[src/rtl/int_sequencer_pkg.sv]
// Shared constants and types for the interrupt entry sequencer:
// state encoding, vector addresses and CCR flag positions.
package int_sequencer_pkg;

    localparam int DATA_W = 8;
    localparam int CCR_W  = 4;

    localparam logic [DATA_W-1:0] VEC_ADDR       = 8'h01;
    localparam logic [DATA_W-1:0] RESET_VEC_ADDR = 8'h00;

    // Bit positions inside the {V,C,N,Z} flag word
    localparam int CCR_Z = 0;
    localparam int CCR_N = 1;
    localparam int CCR_C = 2;
    localparam int CCR_V = 3;

    typedef enum logic [2:0] {
        ST_IDLE     = 3'd0,
        ST_WAIT_BND = 3'd1,
        ST_PUSH     = 3'd2,
        ST_VEC_RD   = 3'd3,
        ST_VEC_LD   = 3'd4,
        ST_ISR      = 3'd5
    } state_t;

endpackage

[src/rtl/int_sequencer_if.sv]
// Signal bundle between the interrupt sequencer (master) and the
// fetch stage / stack / PC mux of the core (slave).
interface int_sequencer_if;
    import int_sequencer_pkg::*;

    // int_req is the external interrupt pin
    logic              int_req;
    logic              fetch_mid;
    logic              stall;
    logic [DATA_W-1:0] pc_cur;
    logic [CCR_W-1:0]  ccr_in;
    logic              rti_retire;
    logic              int_ack;
    logic              push_req;
    logic [DATA_W-1:0] ret_pc;
    logic [CCR_W-1:0]  ccr_saved;
    logic              flush_fetch;
    logic              vec_rd;
    logic [DATA_W-1:0] vec_addr;
    logic              pc_load_vec;
    logic              in_isr;

    modport master (
        input  int_req, fetch_mid, stall, pc_cur, ccr_in, rti_retire,
        output int_ack, push_req, ret_pc, ccr_saved, flush_fetch,
               vec_rd, vec_addr, pc_load_vec, in_isr
    );

    modport slave (
        output int_req, fetch_mid, stall, pc_cur, ccr_in, rti_retire,
        input  int_ack, push_req, ret_pc, ccr_saved, flush_fetch,
               vec_rd, vec_addr, pc_load_vec, in_isr
    );

endinterface

[src/rtl/int_sequencer_edge_latch.sv]
// Rising-edge detector on the interrupt pin feeding a sticky pending flag.
// An ack clears the flag; a rise coinciding with the ack is absorbed by that entry.
module int_edge_latch (
    input  logic clk,
    input  logic rst,
    input  logic int_req,
    input  logic ack,
    output logic pending
);

    logic int_q_reg;
    logic pending_reg;
    logic rise;

    assign rise    = int_req & ~int_q_reg;
    assign pending = pending_reg;

    always_ff @(posedge clk) begin
        // Loading int_q from the pin during reset keeps a held level from firing
        int_q_reg <= int_req;
        if (!rst) begin
            pending_reg <= 1'b0;
        end else if (ack) begin
            pending_reg <= 1'b0;
        end else if (rise) begin
            pending_reg <= 1'b1;
        end
    end

endmodule

[src/rtl/int_sequencer.sv]
// Interrupt entry sequencer: waits for an instruction boundary, saves PC/CCR,
// flushes fetch, loads the PC from the ISR vector and masks until RTI retires.
module int_sequencer
    import int_sequencer_pkg::*;
#(
    parameter logic [DATA_W-1:0] VECTOR = VEC_ADDR
) (
    input  logic            clk,
    input  logic            rst,
    int_sequencer_if.master bus
);

    state_t            state_reg;
    state_t            state_next;
    logic              pending;
    logic              boundary;
    logic              entry;
    logic              int_ack_reg;
    logic              push_req_reg;
    logic              flush_reg;
    logic              vec_rd_reg;
    logic              pc_load_reg;
    logic              in_isr_reg;
    logic [DATA_W-1:0] ret_pc_reg;
    logic [CCR_W-1:0]  ccr_saved_reg;

    int_edge_latch u_edge (
        .clk     (clk),
        .rst     (rst),
        .int_req (bus.int_req),
        .ack     (entry),
        .pending (pending)
    );

    assign boundary = ~bus.fetch_mid & ~bus.stall;
    assign entry    = (state_next == ST_PUSH) && (state_reg != ST_PUSH);

    always_comb begin
        state_next = state_reg;
        case (state_reg)
            ST_IDLE:     if (pending) state_next = boundary ? ST_PUSH : ST_WAIT_BND;
            ST_WAIT_BND: if (boundary) state_next = ST_PUSH;
            ST_PUSH:     if (!bus.stall) state_next = ST_VEC_RD;
            ST_VEC_RD:   if (!bus.stall) state_next = ST_VEC_LD;
            ST_VEC_LD:   if (!bus.stall) state_next = ST_ISR;
            ST_ISR:      if (bus.rti_retire) state_next = pending ? ST_WAIT_BND : ST_IDLE;
            default:     state_next = ST_IDLE;
        endcase
    end

    // Outputs are decoded from the next state so they are registered with it
    always_ff @(posedge clk) begin
        if (!rst) begin
            state_reg     <= ST_IDLE;
            int_ack_reg   <= 1'b0;
            push_req_reg  <= 1'b0;
            flush_reg     <= 1'b0;
            vec_rd_reg    <= 1'b0;
            pc_load_reg   <= 1'b0;
            in_isr_reg    <= 1'b0;
            ret_pc_reg    <= '0;
            ccr_saved_reg <= '0;
        end else begin
            state_reg    <= state_next;
            int_ack_reg  <= entry;
            push_req_reg <= (state_next == ST_PUSH);
            flush_reg    <= (state_next inside {ST_PUSH, ST_VEC_RD, ST_VEC_LD});
            vec_rd_reg   <= (state_next == ST_VEC_RD);
            pc_load_reg  <= (state_next == ST_VEC_LD);
            in_isr_reg   <= (state_next == ST_ISR);
            if (entry) begin
                ret_pc_reg    <= bus.pc_cur;
                ccr_saved_reg <= bus.ccr_in;
            end
        end
    end

    assign bus.int_ack     = int_ack_reg;
    assign bus.push_req    = push_req_reg;
    assign bus.flush_fetch = flush_reg;
    assign bus.vec_rd      = vec_rd_reg;
    assign bus.pc_load_vec = pc_load_reg;
    assign bus.in_isr      = in_isr_reg;
    assign bus.ret_pc      = ret_pc_reg;
    assign bus.ccr_saved   = ccr_saved_reg;
    assign bus.vec_addr    = VECTOR;

endmodule

[src/flat_wrapper.sv]
// flat-port wrapper written by rule: the top's interface ports become plain ports
module int_sequencer_flat import int_sequencer_pkg::*;
#(
    parameter logic [DATA_W-1:0] VECTOR = VEC_ADDR
)
  (clk, rst, bus_int_req, bus_fetch_mid, bus_stall, bus_pc_cur, bus_ccr_in, bus_rti_retire, bus_int_ack, bus_push_req, bus_ret_pc, bus_ccr_saved, bus_flush_fetch, bus_vec_rd, bus_vec_addr, bus_pc_load_vec, bus_in_isr);
  int_sequencer_if bus_i ();
  input  logic clk;
  input  logic rst;
  input wire logic [$bits(bus_i.int_req)-1:0] bus_int_req;
  input wire logic [$bits(bus_i.fetch_mid)-1:0] bus_fetch_mid;
  input wire logic [$bits(bus_i.stall)-1:0] bus_stall;
  input wire logic [$bits(bus_i.pc_cur)-1:0] bus_pc_cur;
  input wire logic [$bits(bus_i.ccr_in)-1:0] bus_ccr_in;
  input wire logic [$bits(bus_i.rti_retire)-1:0] bus_rti_retire;
  output wire logic [$bits(bus_i.int_ack)-1:0] bus_int_ack;
  output wire logic [$bits(bus_i.push_req)-1:0] bus_push_req;
  output wire logic [$bits(bus_i.ret_pc)-1:0] bus_ret_pc;
  output wire logic [$bits(bus_i.ccr_saved)-1:0] bus_ccr_saved;
  output wire logic [$bits(bus_i.flush_fetch)-1:0] bus_flush_fetch;
  output wire logic [$bits(bus_i.vec_rd)-1:0] bus_vec_rd;
  output wire logic [$bits(bus_i.vec_addr)-1:0] bus_vec_addr;
  output wire logic [$bits(bus_i.pc_load_vec)-1:0] bus_pc_load_vec;
  output wire logic [$bits(bus_i.in_isr)-1:0] bus_in_isr;
  assign bus_i.int_req = bus_int_req;
  assign bus_i.fetch_mid = bus_fetch_mid;
  assign bus_i.stall = bus_stall;
  assign bus_i.pc_cur = bus_pc_cur;
  assign bus_i.ccr_in = bus_ccr_in;
  assign bus_i.rti_retire = bus_rti_retire;
  assign bus_int_ack = bus_i.int_ack;
  assign bus_push_req = bus_i.push_req;
  assign bus_ret_pc = bus_i.ret_pc;
  assign bus_ccr_saved = bus_i.ccr_saved;
  assign bus_flush_fetch = bus_i.flush_fetch;
  assign bus_vec_rd = bus_i.vec_rd;
  assign bus_vec_addr = bus_i.vec_addr;
  assign bus_pc_load_vec = bus_i.pc_load_vec;
  assign bus_in_isr = bus_i.in_isr;
  int_sequencer #(.VECTOR(VECTOR)) u_core (.clk(clk), .rst(rst), .bus(bus_i));
endmodule
[config.mk]
export PLATFORM = ihp-sg13g2
export DESIGN_NAME = int_sequencer_flat
export DESIGN_NICKNAME = d
export VERILOG_FILES = /design/src/rtl/int_sequencer_pkg.sv /design/src/rtl/int_sequencer_if.sv /design/src/rtl/int_sequencer_edge_latch.sv /design/src/rtl/int_sequencer.sv /design/src/flat_wrapper.sv
export SDC_FILE = /design/constraint.sdc
export NUM_CORES = 1
export LEC_CHECK = 0
export BUFFER_PORTS_ARGS = -buffer_cell sg13g2_buf_2
export CAP_MARGIN = 20
export CORE_MARGIN = 18
export CORE_UTILIZATION = 40
export CTS_CLUSTER_SIZE = 5
export DETAILED_ROUTE_END_ITERATION = 10
export PLACE_DENSITY = 0.67
export REMOVE_ABC_BUFFERS = 1
export SLEW_MARGIN = 30
export SYNTH_ARGS = -nofsm -noshare
export SYNTH_HDL_FRONTEND = slang
export SYNTH_SLANG_ARGS = --single-unit
[constraint.sdc]
create_clock -name clk -period 1.4 [get_ports clk]
set_clock_uncertainty 0.05 [all_clocks]
set_input_delay 0.28 -clock clk [delete_from_list [all_inputs] [get_ports clk]]
set_output_delay 0.28 -clock clk [all_outputs]
set_load 0.01 [all_outputs]
After elaboration in Yosys (flattened, before gate mapping). Index checks and enable logic that the tools add are counted.

Register bits after elaboration: 23. Input port bits: 18. Output and inout port bits: 26. Logic and storage cells: 40.

Equality and inequality tests: 10. Multiplexer cells: 9. Bitwise logic cells: 6. Reduce and logical (&&, ||, !) cells: 4.

Operators by type and width (count): 2-to-1 mux 3 bit (6); one-hot mux 3 bit (6 select lines) (1); equality test 3 x 2 -> 1 bit (second input constant) (4); equality test 3 bit (second input constant) (4); NOT 1 bit (4); equality test 3 x 1 -> 1 bit (second input constant) (1); zero test 3 bit (1); inequality test 3 x 2 -> 1 bit (second input constant) (1); nonzero test 3 bit (1); bitwise AND 1 bit (2); 2-to-1 mux 2 bit (1); OR reduction 2 bit (1); logical AND 1 bit (1); 2-to-1 mux 1 bit (1).

Logic depth before layout (Yosys ltp). Gate-level depths: netlist (run 1).

Word-level depth: 8. Mapped depth: 5. Depth with buffers taken out: 4.

Modules after synthesis. A second synthesis (run 1) with hierarchy kept.

Cell total of the unflattened synthesis: 98. Area total of the unflattened synthesis: 1948.7 um^2.

Modules (own cells, without submodules): int_sequencer (instances 1, cells an instance 91, area an instance 1805.3 um^2, sequential area each 1028.8 um^2); int_edge_latch (instances 1, cells an instance 7, area an instance 143.3 um^2, sequential area each 98.0 um^2).

Worst setup path before layout (run 1). Ideal clock, no wire load.

Path type: input to register. From: input port bus_stall. To: register u_core.ccr_saved_reg[1] (netlist: u_core.bus.ccr_saved[1]). Setup time: 117 ps. Arrival: 868 ps. Required time: 1233 ps. Setup slack: 365 ps. Stages on the path: 5. Path buffers: 1. Path through: nor4_2 -> nand2_2 -> buf_8 -> mux2_1 -> and2_1.

Word-level cells in the longest chain between the ends: 7. Elaborated cells between the ends (all ways): 11. Classes of those cells: 1 x eq/ne; 7 x mux; 2 x bitwise; 1 x reduce/logical.

RTL lines: start: declaration (RTL line flat_wrapper.sv:12) `input wire logic [$bits(bus_i.stall)-1:0] bus_stall;`; NOT 1 bit (RTL line int_sequencer.sv:35) `assign boundary = ~bus.fetch_mid & ~bus.stall;`; bitwise AND 1 bit (RTL line int_sequencer.sv:35); 2-to-1 mux 2 bit (RTL line int_sequencer.sv:41) `ST_IDLE: if (pending) state_next = boundary ? ST_PUSH : ST_WAIT_BND;`; 2-to-1 mux 3 bit (RTL line int_sequencer.sv:41); one-hot mux 3 bit (6 select lines) * (RTL line int_sequencer.sv:40) `case (state_reg)`; equality test 3 x 2 -> 1 bit * (RTL line int_sequencer.sv:36) `assign entry = (state_next == ST_PUSH) && (state_reg != ST_PUSH);`; logical AND 1 bit * (RTL line int_sequencer.sv:36); end signal: assignment (RTL line int_sequencer.sv:73) `ccr_saved_reg <= bus.ccr_in;`; end: declaration (RTL line int_sequencer.sv:25) `logic [CCR_W-1:0] ccr_saved_reg;`.

Mark *: on every way between the ends. The rest lies on a longest branch, timed or not. A chain may end at the register's enable or synchronous reset.

Final worst setup path (run 1).
From: register u_core.state_reg[1]. To: register u_core.ret_pc_reg[7] (netlist: u_core.bus.ret_pc[7]).

Word-level cells in the longest chain between the ends: 4. Elaborated cells between the ends (all ways): 16. Classes of those cells: 7 x eq/ne; 7 x mux; 2 x reduce/logical.

RTL lines: start: declaration (RTL line int_sequencer.sv:13) `state_t state_reg;`; start signal: assignment (RTL line int_sequencer.sv:64) `state_reg <= state_next;`; equality test 3 bit, or another cell as far along (RTL line int_sequencer.sv:40); one-hot mux 3 bit (6 select lines) (RTL line int_sequencer.sv:40); equality test 3 x 2 -> 1 bit (RTL line int_sequencer.sv:36); logical AND 1 bit * (RTL line int_sequencer.sv:36); end signal: assignment (RTL line int_sequencer.sv:72) `ret_pc_reg <= bus.pc_cur;`; end: declaration (RTL line int_sequencer.sv:24) `logic [DATA_W-1:0] ret_pc_reg;`.

Marks and branches as above.

==> results of run 1 <==
routing by layer:
| layer | global-route usage | vias to the layer above | share of wire |
|---|---|---|---|
| Metal1 | - | 434 | - |
| Metal2 | 0.135 | 326 | 0.60 |
| Metal3 | 0.0632 | 10 | 0.39 |
| Metal4 | 0 | 0 | 0.0097 |
| Metal5 | 0 | - | 0 |
through the flow:
step,hold slack [ns],area [µm²],setup WS [ns],power (W)
floorplan,0.262,2060,0.335,0.000997
finish,0.116,2460,0.324,0.00123
global placement,0.283,2410,0.216,0.00104
detailed placement,0.288,2410,0.167,0.00104
CTS,0.109,2460,0.298,0.00124
global route,0.0843,2460,0.204,0.00128
power groups by stage:
stage	sequential [W]	clock (W)	combinational, W
after detailed placement	0.000937	0	0.000105
final	0.000921	0.000202	0.000107
after global routing	0.000919	0.000240	0.000119
after global placement	0.000936	0	0.000104
after CTS	0.000920	0.000212	0.000106
after floorplan	0.000938	0	0.0000588
logic make-up (layout without fill, tap and decap cells):
logic type | after synthesis | after routing | synth area share
other | 2 | 31 | 0.00750
AO/OA/AOI/OAI | 8 | 8 | 0.0394
flip-flops | 23 | 23 | 0.582
AND/OR/NAND/NOR | 39 | 39 | 0.187
buffers and inverters | 15 | 50 | 0.0600
multiplexers | 12 | 12 | 0.116
XOR/XNOR | 1 | 1 | 0.00750
cell usage after synthesis:
| library cell | instances | share of area |
|---|---|---|
| and3_1 | 1 | 0.0066 |
| xor2_1 | 1 | 0.0075 |
| mux2_2 | 4 | 0.041 |
| nand2b_1 | 1 | 0.0047 |
| mux2_1 | 8 | 0.075 |
| nand2_1 | 4 | 0.015 |
| or3_1 | 1 | 0.0066 |
| nand3b_1 | 1 | 0.0066 |
| tiehi | 1 | 0.0037 |
| a21oi_1 | 4 | 0.019 |
| a21o_1 | 1 | 0.0066 |
| nor2b_1 | 4 | 0.019 |
| dfrbpq_1 | 23 | 0.58 |
| o21ai_1 | 3 | 0.014 |
| or2_1 | 3 | 0.014 |
| nand2_2 | 1 | 0.0056 |
| tielo | 1 | 0.0037 |
| buf_1 | 9 | 0.034 |
| and2_1 | 13 | 0.061 |
| nor4_2 | 1 | 0.011 |
| nor2_1 | 5 | 0.019 |
| inv_1 | 5 | 0.014 |
| nor3_1 | 4 | 0.019 |
| buf_8 | 1 | 0.012 |
cell type report:
type	count	area, µm²
clock buffer	5	45.4
tie	31	225
multi-input combinational	60	679
sequential	23	1130
timing repair buffer	39	354
inverter	5	27.2
fill	286	2240
clock inverter	1	5.44
how the worst max path moves through the flow:
stage                                                 to  slack, ns  cells past startpoint
CTS                    u_core.bus.ret_pc[7]$_SDFFE_PN0P_       0.30                      5
finish                 u_core.bus.ret_pc[7]$_SDFFE_PN0P_       0.32                      5
global placement       u_core.bus.ret_pc[0]$_SDFFE_PN0P_       0.22                      6
detailed placement     u_core.bus.ret_pc[7]$_SDFFE_PN0P_       0.17                      6
global route           u_core.bus.ret_pc[7]$_SDFFE_PN0P_       0.20                      5
floorplan           u_core.bus.ccr_saved[0]$_SDFFE_PN0P_       0.34                      4
==> results.sh, run 1 <==
export IMPL_intPower_w=0.00104
export IMPL_place_hpwl_um=2870
export IMPL_dr_wl_metal3_um=1320
export IMPL_routed_wl_um=3420
export IMPL_p_per_area_mw_per_mm2=499
export IMPL_power_leakage_nw=148
export IMPL_pin_count=44
export IMPL_grt_pass1_wl_um=5430
export IMPL_antenna_cells=0
export IMPL_vias_per_cell=4.70
export IMPL_required_ns=1.44
export IMPL_cts_tree="built"
export IMPL_cpPeakStageDelay_ns=0.25
export IMPL_place_gp_congestion=0.490
export IMPL_ys_ff_latch=23
export IMPL_dr_wl_metal4_um=33
export IMPL_cts_buffer_depth=2
export IMPL_finalNonFillerCells=164
export IMPL_syn_area_mm2=0.00194
export IMPL_ant_nets=0
export IMPL_rsz0062_at_grt="false"
export IMPL_cts_buffers=5
export IMPL_slew_headroom=0.907
export IMPL_seqPwrFrac=0.749
export IMPL_drc=0
export IMPL_cts_sinks=23
export IMPL_worstHoldStart="bus_int_req"
export IMPL_row_count=18
export IMPL_min_to="u_core.u_edge.int_q_reg$_DFF_P_"
export IMPL_crit_chain="nor4_2 > nand2_2 > buf_1 > mux2_1 > and2_1"
export IMPL_min_path_cells=1
export IMPL_grt_ovfl_total=0
export IMPL_startpoint="u_core.state_reg[1]$_SDFF_PN0_"
export IMPL_die_w_um=106
export IMPL_htreeDepth=2
export IMPL_cp_num_buf_inv=1
export IMPL_fin_crit_sh=0.769
export IMPL_dp_cells=158
export IMPL_drv_fanout=0
export IMPL_critPathLaunchType="flop"
export IMPL_cts_setup_buffers=0
export IMPL_grt_max_degree=9
export IMPL_num_vias=770
export IMPL_cpMaxStageDelayCell="dfrbpq_1"
export IMPL_end_kind="flop"
export IMPL_hold_buffers=0
export IMPL_yosysUniqueCellTypes=24
export IMPL_setup_viol=0
export IMPL_worst_path_max_fanout=8
export IMPL_cpLargestDelayFamily="simple AND/OR/NAND/NOR gates"
export IMPL_critPathKind="flop to flop"
export IMPL_largest_reg_flops=8
export IMPL_max_freq_ghz=0.929
export IMPL_rrSetupSlack_ns=0.32
export IMPL_period_needed_ns=1.08
export IMPL_drtIter0Drc=46
export IMPL_comb_power_share=0.087
export IMPL_crit_reg2reg_launch="u_core.state_reg[1]$_SDFF_PN0_"
export IMPL_final_cell_mix="buf_2, tiehi, dfrbpq_1"
export IMPL_syn_instance_count=100
export IMPL_r2r_end="u_core.bus.ret_pc[7]$_SDFFE_PN0P_"
export IMPL_outcome="completed"
export IMPL_tightest_slew_ns=0.234
export IMPL_vdd_drop_max_v=0.00367
export IMPL_drtPass1Iterations=4
export IMPL_track_usage=0.0471
export IMPL_finalSetupTns_ns=0
export IMPL_metal2_length_um=2060
export IMPL_reg2reg_depth=5
export IMPL_yosysWarnings=1
export IMPL_drv_cap=0
export IMPL_grt_antenna_before_repair=0
export IMPL_final_common_cell="buf_2"
export IMPL_grt_pass1_vias=842
export IMPL_n_tap_cell=0
export IMPL_initial_core_util=0.412
export IMPL_crit_arrival_ns=1.11
export IMPL_clk_pin_slew_ns=0.06
export IMPL_switching_power_w=0.000190
export IMPL_die_h_um=106
export IMPL_die_area_mm2=0.0111
export IMPL_clk_latency_ns=0.20
export IMPL_hp_class="input port to flop"
export IMPL_pwr_share_clk=0.164
export IMPL_drive_gt1_frac=0.287
export IMPL_cts_resized=0
export IMPL_hold_viol_final=0
export IMPL_finalNetCount=183
export IMPL_yosysSeqAreaShare=0.582
export IMPL_synth_area_per_cell_um2=19.4
export IMPL_slew_viol_final=0
export IMPL_clockRootBuffer="buf_2"
export IMPL_p_sw_frac=0.154
export IMPL_port_buffers=35
export IMPL_core_area_mm2=0.00470
export IMPL_wl_per_cell_um=20.8
export IMPL_area_growth_pct=27.2
export IMPL_final_core_util=0.524
(Power assumes the default switching activity.)
==> run 2: changes to the inputs <==
- ABC_AREA: not set -> 1
- PLACE_DENSITY: 0.67 -> 0.7
- clock period: 1.4 -> 0.9 ns (I/O delays scaled with it)
==> results.sh, run 2 <==
export IMPL_outcome="finished, violations left"
export IMPL_violations="negative setup slack"
export IMPL_slew_viol_final=0
export IMPL_cpMaxStageDelayCell="dfrbpq_2"
export IMPL_cp_num_buf_inv=3
export IMPL_synth_top_cell_area_share=0.586
export IMPL_yosys_area_top_type="dfrbpq_1"
export IMPL_cts_tree="built"
export IMPL_hp_class="input port to flop"
export IMPL_track_usage=0.0540
export IMPL_routed_wl_um=4060
export IMPL_yosysWarnings=1
export IMPL_port_buffers=35
export IMPL_yosysUniqueCellTypes=20
export IMPL_ant_nets=0
export IMPL_final_setup_worst_slack_ns=-0.0827
export IMPL_setup_viol=17
export IMPL_row_count=18
export IMPL_crit_chain="buf_2 > nor2_2 > nand3_1 > buf_1 > nand2_1 > inv_1 > nor3_2"
export IMPL_htreeDepth=2
export IMPL_hold_viol_final=0
export IMPL_largest_reg_flops=8
export IMPL_area_growth_pct=40.8
export IMPL_cts_buffers=5
export IMPL_vias_per_cell=4.39
export IMPL_slew_headroom=0.938
export IMPL_crit_reg2reg_launch="u_core.state_reg[2]$_SDFF_PN0_"
export IMPL_drv_fanout=0
export IMPL_power_leakage_nw=135
export IMPL_clk_latency_ns=0.19
export IMPL_die_area_mm2=0.0111
export IMPL_critPathLaunchType="flop"
export IMPL_p_per_area_mw_per_mm2=718
export IMPL_clk_pin_slew_ns=0.07
export IMPL_cts_buffer_depth=2
export IMPL_grt_pass1_vias=994
export IMPL_worst_path_max_fanout=4
export IMPL_drtPass1Iterations=3
export IMPL_synth_ff_type="dfrbpq_1"
export IMPL_place_gp_congestion=0.521
export IMPL_syn_area_mm2=0.00192
export IMPL_grt_pass1_wl_um=6340
export IMPL_required_ns=0.92
export IMPL_initial_core_util=0.411
export IMPL_synth_area_leaders="dfrbpq_1, o21ai_1, inv_1, nand2_2, nand2_1"
export IMPL_max_freq_ghz=1.02
export IMPL_cts_sinks=23
export IMPL_final_common_cell="buf_2"
export IMPL_final_cell_mix="buf_2, tiehi, buf_1"
export IMPL_tightest_slew_ns=0.154
export IMPL_syn_instance_count=117
export IMPL_fin_crit_sh=1.09
export IMPL_pin_count=44
export IMPL_antenna_cells=0
export IMPL_dr_wl_metal4_um=123
export IMPL_clockRootBuffer="buf_2"
export IMPL_metal2_length_um=2300
export IMPL_ys_ff_latch=23
export IMPL_critPathKind="flop to flop"
export IMPL_num_vias=895
export IMPL_drc=0
export IMPL_wl_per_cell_um=19.9
export IMPL_netlist_top_cells_count="dfrbpq_1, inv_1, o21ai_1"
export IMPL_startpoint="u_core.state_reg[2]$_SDFF_PN0_"
export IMPL_drv_cap=0
export IMPL_end_kind="flop"
export IMPL_die_w_um=105
export IMPL_yosysSeqAreaShare=0.586
export IMPL_synth_area_per_cell_um2=16.4
export IMPL_vdd_drop_max_v=0.00802
export IMPL_finalSetupTns_ns=-0.454
export IMPL_n_tap_cell=0
export IMPL_post_synth_top_count_cell="dfrbpq_1"
export IMPL_grt_antenna_before_repair=0
export IMPL_rsz0062_at_grt="true"
export IMPL_grt_ovfl_total=0
export IMPL_dr_wl_metal3_um=1640
export IMPL_period_needed_ns=0.983
export IMPL_worstHoldStart="bus_int_req"
export IMPL_cpLargestDelayFamily="simple AND/OR/NAND/NOR gates"
export IMPL_cpPeakStageDelay_ns=0.22
export IMPL_grt_max_degree=9
export IMPL_core_area_mm2=0.00467
export IMPL_finalNetCount=223
export IMPL_pre_cts_ws_ns=-0.124
export IMPL_drtIter0Drc=60
export IMPL_crit_arrival_ns=1.00
export IMPL_die_h_um=105
export IMPL_hold_buffers=0
export IMPL_place_hpwl_um=3240
export IMPL_drive_gt1_frac=0.363
==> run 2: cell count changes in the layout (fill, tap and decap cells not counted), moves of 4 or more <==
cell     change
buf_1       +19
inv_1       +14
and2_1      -13
nand2_2     +13
o21ai_1     +11
mux2_1       -8
nand3_1      +7
buf_8        +4
mux2_2       -4
nor3_1       -4
==> run 2: final cells by class <==
class / instances / area (µm²)
multi-input combinational: 60 / 588
inverter: 22 / 129
fill: 274 / 1970
clock buffer: 5 / 45.4
sequential: 23 / 1130
tie: 31 / 225
timing repair buffer: 62 / 581
clock inverter: 1 / 5.44
==> run 2: logic make-up after synthesis <==
family	Yosys count	synth area share
AO/OA/AOI/OAI	17	0.0803
buffers and inverters	32	0.121
AND/OR/NAND/NOR	43	0.205
other	2	0.00755
flip-flops	23	0.586
==> run 2: where the power goes <==
| part | total, W | internal (W) | switching [W] |
|---|---|---|---|
| registers | 0.00143 | 0.00142 | 0.0000108 |
| clock network | 0.000322 | 0.000115 | 0.000207 |
| logic | 0.000193 | 0.0000876 | 0.000105 |
| total | 0.00194 | 0.00162 | 0.000324 |
==> run 2: stage by stage <==
step	total power (W)	cells	util	cell area (µm²)	hold WS [ns]
finish	0.00194	204	0.579	2710	0.0338
global route	0.00202	204	0.579	2710	0.00118
CTS	0.00195	203	0.572	2670	0.0234
detailed placement	0.00163	192	0.544	2540	0.237
global placement	0.00162	192	0.544	2540	0.229
floorplan	0.00153	136	-	2030	0.162
==> run 2: layer usage <==
metal,share of wire,global-route usage,vias up
Metal5,0,0,-
Metal4,0.030,0.00446,0
Metal3,0.40,0.0798,21
Metal2,0.57,0.140,363
Metal1,-,-,511
==> run 2: what timing repair did <==
item                       in CTS  in global routing
resized for setup               9                  7
hold endpoints to repair        0                  0
setup endpoints to repair      18                 22
pin swaps                       6                  9
setup buffers                   5                  2
==> run 2: worst paths after layout <==
kind	slack, ns	cells past startpoint	end
min reg2reg	0.25	2	u_core.bus.ret_pc[1]$_SDFFE_PN0P_
min	0.03	1	u_core.u_edge.int_q_reg$_DFF_P_
max	-0.08	7	u_core.bus.in_isr$_SDFF_PN0_
max reg2reg	-0.08	7	u_core.bus.in_isr$_SDFF_PN0_
==> run 3: changes to the inputs <==
- CTS_BUF_LIST: not set -> sg13g2_buf_4 sg13g2_buf_8
- GPL_ROUTABILITY_DRIVEN: not set -> 0
- PLACE_DENSITY: 0.7 -> 0.73
==> results.sh, run 3 (synthesis results as in run 2) <==
export IMPL_die_w_um=105
export IMPL_max_freq_ghz=1.01
export IMPL_place_hpwl_um=3170
export IMPL_final_setup_worst_slack_ns=-0.0857
export IMPL_hold_slack_ns=0.0319
export IMPL_grt_pass1_vias=1003
export IMPL_finalNonFillerCells=204
export IMPL_dp_cells=188
export IMPL_initial_core_util=0.411
export IMPL_grt_ovfl_total=0
export IMPL_worstHoldStart="bus_int_req"
export IMPL_port_buffers=35
export IMPL_drtIter0Drc=35
export IMPL_cts_buffers=5
export IMPL_grt_antenna_before_repair=0
export IMPL_violations="negative setup slack"
export IMPL_pin_count=44
export IMPL_final_cell_mix="buf_2, tiehi, buf_1"
export IMPL_drtPass1Iterations=4
export IMPL_period_needed_ns=0.986
export IMPL_die_area_mm2=0.0111
export IMPL_clk_pin_slew_ns=0.05
export IMPL_outcome="finished, violations left"
export IMPL_rsz0062_at_grt="true"
export IMPL_slew_headroom=0.924
export IMPL_clk_latency_ns=0.19
export IMPL_setup_viol=18
export IMPL_largest_reg_flops=8
export IMPL_track_usage=0.0541
export IMPL_drc=0
export IMPL_n_tap_cell=0
export IMPL_slew_viol_final=0
export IMPL_end_kind="flop"
export IMPL_fill_cells=271
export IMPL_core_area_mm2=0.00467
export IMPL_drv_fanout=0
export IMPL_htreeDepth=2
export IMPL_critPathKind="flop to flop"
export IMPL_clockRootBuffer="buf_4"
export IMPL_grt_max_degree=9
export IMPL_wl_per_cell_um=19.8
export IMPL_cts_tree="built"
export IMPL_routed_wl_um=4040
export IMPL_area_growth_pct=43.6
export IMPL_num_vias=899
export IMPL_finalPower_w=0.00206
export IMPL_required_ns=0.91
export IMPL_power_leakage_nw=133
export IMPL_reg2reg_depth=8
export IMPL_critPathLaunchType="flop"
export IMPL_crit_arrival_ns=1.00
export IMPL_grt_pass1_wl_um=6370
export IMPL_vdd_drop_max_v=0.00999
export IMPL_vias_per_cell=4.41
export IMPL_cts_sinks=23
export IMPL_worst_path_max_fanout=4
export IMPL_rrSetupSlack_ns=-0.09
export IMPL_min_to="u_core.u_edge.int_q_reg$_DFF_P_"
export IMPL_finalNetCount=223
export IMPL_p_per_area_mw_per_mm2=746
export IMPL_crit_reg2reg_launch="u_core.state_reg[2]$_SDFF_PN0_"
export IMPL_hold_viol_final=0
export IMPL_drive_gt1_frac=0.382
export IMPL_antenna_cells=0
export IMPL_final_common_cell="buf_2"
export IMPL_hp_class="input port to flop"
export IMPL_die_h_um=105
export IMPL_hold_buffers=0
export IMPL_tightest_slew_ns=0.192
export IMPL_drv_cap=0
export IMPL_fin_crit_sh=1.10
export IMPL_r2r_end="u_core.bus.flush_fetch$_SDFF_PN0_"
export IMPL_cts_buffer_depth=2
export IMPL_min_path_cells=1
export IMPL_row_count=18
export IMPL_ant_nets=0
-- run 3: cell types whose count changed in the layout (fill, tap and decap cells not counted), moves of 2 or more --
cell and change:
buf_2 -5, buf_4 +5, nand2_1 -2, nand2_2 +2
-- run 3: where the power goes --
group          internal, W  switching (W)
clock             0.000208       0.000216
combinational    0.0000880       0.000107
sequential         0.00143      0.0000121
-- run 3: cell type report --
class	count	area, µm²	area share
clock buffers	5	72.6	0.0263
clock inverters	1	5.44	0.00197
inverters	22	134	0.0487
multi-input cells	60	593	0.215
flip-flops and latches	23	1130	0.410
tie cells	31	225	0.0815
repair buffers	62	597	0.216
-- run 3: metrics by stage --
stage               setup TNS [ns]   util  worst slack (ns)  cell area (µm²)
floorplan                   -0.884      -           -0.0855             2030
global placement             -1.13  0.537           -0.0915             2510
detailed placement           -1.43  0.537            -0.118             2510
CTS                         -0.337  0.570           -0.0548             2660
global route                 -2.24  0.591            -0.186             2760
finish                      -0.616  0.591           -0.0857             2760
-- run 3: per-layer routing --
| metal | global-route usage | share of wire | wire length [µm] |
|---|---|---|---|
| Metal5 | 0 | 0 | 0 |
| Metal4 | 0.00669 | 0.050 | 203 |
| Metal3 | 0.0788 | 0.42 | 1710 |
| Metal2 | 0.140 | 0.53 | 2130 |
-- run 3: how the worst max path moves through the flow --
stage | endpoint | cells after the start | slack, ns | start
after floorplan | u_core.bus.ret_pc[4]$_SDFFE_PN0P_ | 5 | -0.09 | bus_fetch_mid
after global placement | u_core.bus.ret_pc[6]$_SDFFE_PN0P_ | 7 | -0.09 | bus_fetch_mid
after detailed placement | u_core.bus.ret_pc[5]$_SDFFE_PN0P_ | 7 | -0.12 | bus_fetch_mid
after CTS | u_core.bus.flush_fetch$_SDFF_PN0_ | 6 | -0.05 | u_core.state_reg[2]$_SDFF_PN0_
after global routing | u_core.bus.pc_load_vec$_SDFF_PN0_ | 8 | -0.19 | u_core.state_reg[2]$_SDFF_PN0_
final | u_core.bus.flush_fetch$_SDFF_PN0_ | 8 | -0.09 | u_core.state_reg[2]$_SDFF_PN0_
-- run 3: repair_timing --
action | in CTS | in global routing
endpoints found under the setup margin | 17 | 22
pin swaps | 6 | 6
setup buffers | 5 | 7
cloned | 0 | 0
resized for setup | 12 | 10
-- run 3: critical path: stages, from the launching register on --
cell      delay [ns]
dfrbpq_2        0.21
buf_8           0.08
nor2_2          0.04
buf_1           0.07
nand3_1         0.06
nand2_1         0.08
nor2b_1         0.11
nand3_1         0.12
nand2_1         0.05
